[config.mk]
export PLATFORM = ihp-sg13g2
export DESIGN_NAME = fs4_tdm_mixer
export DESIGN_NICKNAME = d
export VERILOG_FILES = /design/src/rtl/fs4_tdm_mixer.sv
export SDC_FILE = /design/constraint.sdc
export NUM_CORES = 1
export LEC_CHECK = 0
export ABC_AREA = 1
export BUFFER_PORTS_ARGS = -buffer_cell sg13g2_buf_2
export CORE_UTILIZATION = 55
export DETAILED_ROUTE_END_ITERATION = 16
export PLACE_DENSITY = 0.81
export SLEW_MARGIN = 10
export SYNTH_ARGS = -nofsm -noshare
export SYNTH_HDL_FRONTEND = slang
export SYNTH_SLANG_ARGS = --single-unit
[constraint.sdc]
create_clock -name clk_i -period 2.05 [get_ports clk_i]
set_input_delay 0.41 -clock clk_i [delete_from_list [all_inputs] [get_ports clk_i]]
set_output_delay 0.41 -clock clk_i [all_outputs]
set_load 0.01 [all_outputs]
[src/rtl/fs4_tdm_mixer.sv]
// Per-channel fs/4 and fs/2 I/Q rotator for TDM streams.
// Registered output stage with a one-entry skid buffer keeps full throughput under backpressure.
module fs4_tdm_mixer #(
    parameter int unsigned DATA_WIDTH = 16,
    parameter int unsigned NUM_CH     = 4,
    parameter int unsigned SATURATE   = 1,
    parameter int unsigned CH_W       = (NUM_CH > 1) ? $clog2(NUM_CH) : 1
) (
    input  logic                         clk_i,
    input  logic                         reset_ni,
    input  logic                         valid_i,
    output logic                         ready_o,
    input  logic signed [DATA_WIDTH-1:0] I_i,
    input  logic signed [DATA_WIDTH-1:0] Q_i,
    input  logic [CH_W-1:0]              ch_i,
    input  logic [1:0]                   mode_i,
    input  logic [NUM_CH-1:0]            dir_i,
    input  logic                         phase_clr_i,
    output logic                         valid_o,
    input  logic                         ready_i,
    output logic signed [DATA_WIDTH-1:0] I_o,
    output logic signed [DATA_WIDTH-1:0] Q_o,
    output logic [CH_W-1:0]              ch_o,
    output logic [1:0]                   phase_o
);

    localparam int unsigned DW = DATA_WIDTH;
    localparam logic signed [DW-1:0] MIN_V = {1'b1, {(DW-1){1'b0}}};
    localparam logic signed [DW-1:0] MAX_V = {1'b0, {(DW-1){1'b1}}};

    typedef struct packed {
        logic [DW-1:0]   i;
        logic [DW-1:0]   q;
        logic [CH_W-1:0] ch;
        logic [1:0]      ph;
    } beat_t;

    function automatic logic signed [DW-1:0] neg(input logic signed [DW-1:0] x);
        if ((SATURATE != 0) && (x == MIN_V)) begin
            return MAX_V;
        end
        return -x;
    endfunction

    logic [1:0] cntr_q [NUM_CH];
    logic [1:0] cntr_d [NUM_CH];
    beat_t      out_q, out_d, skid_q, skid_d, beat_in;
    logic       out_valid_q, out_valid_d;
    logic       skid_valid_q, skid_valid_d;
    logic       ready_q, ready_d;
    logic       accept, in_range;
    logic [1:0] p, rot_sel;
    logic signed [DW-1:0] rot_i, rot_q;

    assign accept = valid_i && ready_q;

    // Look up the channel's phase; out-of-range channels leave in_range low.
    always_comb begin
        in_range = 1'b0;
        p        = 2'd0;
        for (int unsigned c = 0; c < NUM_CH; c++) begin
            if (ch_i == CH_W'(c)) begin
                in_range = 1'b1;
                p        = cntr_q[c];
            end
        end
    end

    always_comb begin
        rot_sel = 2'd0;
        if (in_range) begin
            case (mode_i)
                2'b01:   rot_sel = p;
                2'b10:   rot_sel = {p[0], 1'b0};
                default: rot_sel = 2'd0;
            endcase
        end
    end

    always_comb begin
        rot_i = I_i;
        rot_q = Q_i;
        case (rot_sel)
            2'd1: begin rot_i = neg(Q_i); rot_q = I_i;      end
            2'd2: begin rot_i = neg(I_i); rot_q = neg(Q_i); end
            2'd3: begin rot_i = Q_i;      rot_q = neg(I_i); end
            default: ;
        endcase
    end

    always_comb begin
        beat_in.i  = rot_i;
        beat_in.q  = rot_q;
        beat_in.ch = ch_i;
        beat_in.ph = in_range ? p : 2'd0;
    end

    // Phase step on every accepted in-range beat; a clear overrides it.
    always_comb begin
        for (int unsigned c = 0; c < NUM_CH; c++) begin
            cntr_d[c] = cntr_q[c];
            if (accept && (ch_i == CH_W'(c))) begin
                cntr_d[c] = dir_i[c] ? (cntr_q[c] + 2'd1) : (cntr_q[c] - 2'd1);
            end
            if (phase_clr_i) begin
                cntr_d[c] = 2'd0;
            end
        end
    end

    // Output/skid staging: skid drains first so order is kept.
    always_comb begin
        out_d        = out_q;
        out_valid_d  = out_valid_q;
        skid_d       = skid_q;
        skid_valid_d = skid_valid_q;
        if (!out_valid_q || ready_i) begin
            if (skid_valid_q) begin
                out_d        = skid_q;
                out_valid_d  = 1'b1;
                skid_valid_d = 1'b0;
            end else begin
                out_valid_d = accept;
                if (accept) begin
                    out_d = beat_in;
                end
            end
        end else if (accept) begin
            skid_d       = beat_in;
            skid_valid_d = 1'b1;
        end
        ready_d = !skid_valid_d;
    end

    always_ff @(posedge clk_i or negedge reset_ni) begin
        if (!reset_ni) begin
            out_q        <= '0;
            skid_q       <= '0;
            out_valid_q  <= 1'b0;
            skid_valid_q <= 1'b0;
            ready_q      <= 1'b0;
            for (int unsigned c = 0; c < NUM_CH; c++) begin
                cntr_q[c] <= 2'd0;
            end
        end else begin
            out_q        <= out_d;
            skid_q       <= skid_d;
            out_valid_q  <= out_valid_d;
            skid_valid_q <= skid_valid_d;
            ready_q      <= ready_d;
            for (int unsigned c = 0; c < NUM_CH; c++) begin
                cntr_q[c] <= cntr_d[c];
            end
        end
    end

    assign ready_o = ready_q;
    assign valid_o = out_valid_q;
    assign I_o     = out_q.i;
    assign Q_o     = out_q.q;
    assign ch_o    = out_q.ch;
    assign phase_o = out_q.ph;

endmodule
# Word-level counts from Yosys, hierarchy flattened
# Cells that the tools add are included.
[word_totals] reg_bits=83 input_bits=45 output_inout_bits=38 wordCells=94
[op_classes] n_addsub=10 eq_ne=10 mux=42 n_bitwise=1 reduce_logical=16
[op_table] op="two-way mux 16 bit" count=6
[op_table] op="one-hot mux 16 bit (3 select lines)" count=2
[op_table] op="two-way mux 36 bit" count=2
[op_table] op="two-way mux 2 bit" count=18
[op_table] op="equality test 16 bit, second input constant" count=2
[op_table] op="negation 16 bit" count=2
[op_table] op="two-way mux 1 bit" count=13
[op_table] op="equality test 2 bit, second input constant" count=5
[op_table] op="nonzero test 2 bit" count=5
[op_table] op="adder 2 x 1 -> 2 bit, second input constant" count=4
[op_table] op="subtractor 2 x 1 -> 2 bit, second input constant" count=4
[op_table] op="equality test 2 x 1 -> 1 bit, second input constant" count=3
[op_table] op="logical AND 1 bit" count=5
[op_table] op="one-hot mux 2 bit (2 select lines)" count=1
[op_table] op="AND reduction 2 bit" count=2
[op_table] op="zero test 1 bit" count=2
[op_table] op="zero test 2 bit" count=1
[op_table] op="logical OR 1 bit" count=1
[op_table] op="inverter 1 bit" count=1

# Longest topological paths before layout
[depth] word_depth=13 ltp_mapped=17 mapped_depth_nobuf=15

# Worst setup path after synthesis
# OpenSTA, ideal clock, no wires.
[synth_timing] kind="input port to flip-flop" from="input I_i[0]" to="register skid_q[5] (netlist bit)" arrival_time_ns=1.763 slack_ns=0.157 path_stages=16 n_path_buf=3 path_cell_list="buf_8 nor2_2 nand3_1 nor3_2 nand3_1 nor3_2 nand3_1 nor3_2 nand3_1 buf_4 buf_8 nand2_1 a21oi_2 nand2_1 nand2_1 o21ai_1"
[synth_between] elab_chain_cells=5
[synth_lines] element="start, declared" line="13" source="input logic signed [DATA_WIDTH-1:0] I_i,"
[synth_lines] element="branches (longest 3 deep; another with negation 16 bit)"
[synth_lines] element="two-way mux 16 bit (*)" line="42" source="return -x;"
[synth_lines] element="one-hot mux 16 bit (3 select lines) (*)" line="83" source="case (rot_sel)"
[synth_lines] element="end signal, assigned" line="147" source="skid_q <= skid_d;"
[synth_lines] element="end, declared" line="47" source="beat_t out_q, out_d, skid_q, skid_d, beat_in;"
# Every way passes the cells marked *. The select of a mux whose other input is x is not followed.
# A chain may end at the register's enable or synchronous reset.

# Final worst setup path
[layout_timing] from="input Q_i[1]" to="register out_q (netlist bit Q_o[14])"
[layout_between] elab_chain_cells=7
[layout_lines] element="start, declared" line="14" source="input logic signed [DATA_WIDTH-1:0] Q_i,"
[layout_lines] element="branches (longest 3 deep; another with negation 16 bit)"
[layout_lines] element="two-way mux 16 bit (*)" line="42"
[layout_lines] element="one-hot mux 16 bit (3 select lines) (*)" line="83"
[layout_lines] element="two-way mux 36 bit (*)" line="124" source="if (accept) begin"
[layout_lines] element="two-way mux 36 bit (*)" line="118" source="if (skid_valid_q) begin"
[layout_lines] element="end signal, assigned" line="146" source="out_q <= out_d;"
[layout_lines] element="end, declared" line="47"
# Marks and branches as above.

==> flow_metrics.tcl <==
set metrics [dict create \
    regToRegStartpoint "cntr_q[0]" \
    vias 5513 \
    cellPowerDensity_mw_per_mm2 442 \
    timing_hold_violations_final 0 \
    postCtsHoldBufs 0 \
    outcome "finished with violations" \
    pins_over_their_fanout_limit 1 \
    average_wire_per_standard_cell_um 22.8 \
    synth_fp_nets 804 \
    cpPeakStageDelay_ns 0.17 \
    cts_tree "done" \
    yosys.cell_types.count 28 \
    avgSynthCellArea_um2 13.0 \
    maxCapViolCount 0 \
    yosys_register_bits 83 \
    worst_ir_drop_vdd_mv 10.8 \
    cp.depth 14 \
    design.final.nets 958 \
    critPathMaxFanout 4 \
    worst_min_delay_path_category "input pin to register" \
    cp_common_cell "sg13g2_nor3_1" \
    grt-ovfl-total 0 \
    crit_required_ns 2.28 \
    insertion_delay_ns 0.35 \
    fin_worst_skew_ns 0.0129 \
    rrSetupSlack_ns 0.42 \
    final.min_clock_period_ns 1.79 \
    synth_warnings 1 \
    cts_resized 0 \
    post-route-cell-area_mm2 0.0113 \
    cp-endpoint "Q_o[14]" \
    critical_path.reg2reg.endpoint "I_o[15]" \
    rr_worst_depth 13 \
    drt_pre_antenna_iters 5 \
    floorplan.die.width_um 169 \
    detailedPlacementHpwl_um 17000 \
    layout.cells.most_common_list "sg13g2_nand2_1, sg13g2_inv_1, sg13g2_buf_2" \
    yosysSeqAreaShare_pct 41.1 \
    cts.repair_timing.setup_buffer_count 0 \
    syn_to_final_growth_pct 14.6 \
    timing.critical_path.slowest_stage_cell "sg13g2_nand4_1" \
    timing.max_slew.rel_slack_pct 89.7 \
    finalSetupViolCount 0 \
    boundaryPins 83 \
    initial_core_util_pct 55.9 \
    insertedDiodeCount 0 \
    tns_ns 0 \
    ctsHtreeMaxLevel 4 \
    placeableCoreArea_mm2 0.0177 \
    fmax_mhz 558 \
    tightestPinTransition_ns 0.258 \
    tritoncts_num_sinks 83 \
    cp-end-kind "register" \
    synthCells 759 \
    gp_routability_congestion 0.511 \
    postRouteAntennaNets 0 \
    critical_setup_path_class "input pin to register" \
    ys_dominant_reg_cell "sg13g2_dfrbpq_1" \
    cp_cell_sequence "buf_2 -> nor2_2 -> buf_1 -> nand4_1 -> nor3_2 -> nand4_1 -> nor3_1 -> nand3_1 -> nor3_1 -> nor3_1 -> nor2b_1 -> nand3_1 -> nand2_1 -> nand2_1" \
    first_pass_grt_wire_length_um 34200 \
    vias_in_the_first_global_route 5560 \
    num_tap_cells 0 \
    clkTransAtPathRegs_ns 0.04 \
    critPathTopFamily "simple AND/OR/NAND/NOR gates" \
    cts_inserted_buffers 17 \
    failing_checks "fanout limit" \
    post_dp_cell_area_mm2 0.0109 \
    p_leak_nw 457 \
    total_power_w 0.00501 \
    die-height_um 169 \
    routed_wire_length_um 21000 \
    buffers_inverters_on_critical_path 2 \
    final_core_util_pct 64.0 \
    dr.first_iter.drc_count 489 \
    timing.critical_path.arrival_ns 2.02 \
    grt_max_degree 17 \
    drv_slew 0 \
    gr_usage_total_pct 10.3 \
    post_drt_via_cell_ratio 5.97 \
    crit_start "Q_i[1]" \
    grt_setup_unrepaired "no" \
    mostFrequentLayoutCell "sg13g2_nand2_1" \
    residual_drc 0 \
    timing.final.crit_share_pct 87.3 \
    num_rows 35 \
    post_route_cells_drive_above_1_share_pct 15.8 \
    die_area_mm2 0.0286 \
    synthesis.area_mm2 0.00990 \
    initial_antenna_violation_count 0 \
    timing.hold.ws_ns 0.230 \
    worst_setup_path_start_kind "input pin" \
    cts_buffer_depth 2 \
    port-buffer-count 82 \
    clock-root-buffer "sg13g2_buf_4" \
]
-- worst register-to-register path, stage by stage, from the launching register on --
cell and delay [ns]:
sg13g2_dfrbpq_1 0.22, sg13g2_and3_1 0.14, sg13g2_a21oi_1 0.04, sg13g2_and2_1 0.11
sg13g2_nor2b_1 0.11, sg13g2_nand2_1 0.09, sg13g2_nand2_1 0.06, sg13g2_inv_1 0.06
sg13g2_buf_2 0.13, sg13g2_buf_8 0.10, sg13g2_a22oi_1 0.07, sg13g2_nand3_1 0.18
sg13g2_nor2_1 0.12, sg13g2_o21ai_1 0.08
-- metal layers --
| layer | routed length, um | track usage (%) |
|---|---|---|
| Metal5 | 25 | 0 |
| Metal4 | 1230 | 0.414 |
| Metal3 | 8930 | 15.3 |
| Metal2 | 10800 | 26.7 |
-- how the worst min path moves through the flow --
| stage | slack, ns | depth (start not counted) | from | endpoint |
|---|---|---|---|---|
| after floorplan | 0.28 | 2 | cntr_q[1] | cntr_q[1] |
| after global placement | 0.28 | 2 | I_o[1] | I_o[1] |
| after detailed placement | 0.28 | 2 | I_o[15] | I_o[15] |
| after CTS | 0.21 | 2 | phase_clr_i | cntr_q[1] |
| after global routing | 0.21 | 2 | phase_clr_i | cntr_q[1] |
| final | 0.23 | 2 | phase_clr_i | cntr_q[7] |
-- cell usage after synthesis, types with 8 or more instances --
library cell,n,area (um2)
sg13g2_xnor2_1,17,247
sg13g2_inv_1,102,555
sg13g2_nand2_1,225,1630
sg13g2_buf_4,8,116
sg13g2_nand3_1,46,417
sg13g2_dfrbpq_1,83,4070
sg13g2_nor2_1,19,138
sg13g2_a22oi_1,35,380
sg13g2_o21ai_1,49,445
sg13g2_nand2_2,12,131
sg13g2_a21oi_1,72,653
sg13g2_buf_1,22,160
sg13g2_nor3_1,12,109
sg13g2_buf_8,9,212
sg13g2_nor3_2,9,147
-- flip-flops by register name (all words and copies together) (netlist names) --
name	count
I_o	16
Q_o	16
ch_o	2
cntr_q	8
phase_o	2
ready_o	1
skid_q	36
skid_valid_q	1
valid_o	1
-- kinds of logic after synthesis --
| kind of cell | count (synthesis) | synth area share (%) |
|---|---|---|
| xor+xnor | 17 | 2.49 |
| flops | 83 | 41.1 |
| simple gates | 346 | 28.5 |
| compound gates | 160 | 15.5 |
| mux | 4 | 0.733 |
| buf+inv | 149 | 11.8 |
-- metrics by stage --
stage	std cells	setup WS, ns
after floorplan	759	0.157
after global placement	894	-0.0516
after detailed placement	894	-0.0827
after CTS	924	0.277
after global routing	924	0.115
final	924	0.259
-- where the power goes --
part	switching, W	internal [W]
Sequential	0.000130	0.00283
Clock	0.000450	0.000608
Combinational	0.000582	0.000415
-- layout make-up --
class                      instances  area (um2)
inverter                         103         566
fill                             960        6370
clock inverter                    13        70.8
sequential                        83        4070
clock buffer                      17         392
multi-input combinational        527        4670
timing repair buffer             181        1580
Power figures use the tool's default switching activity.
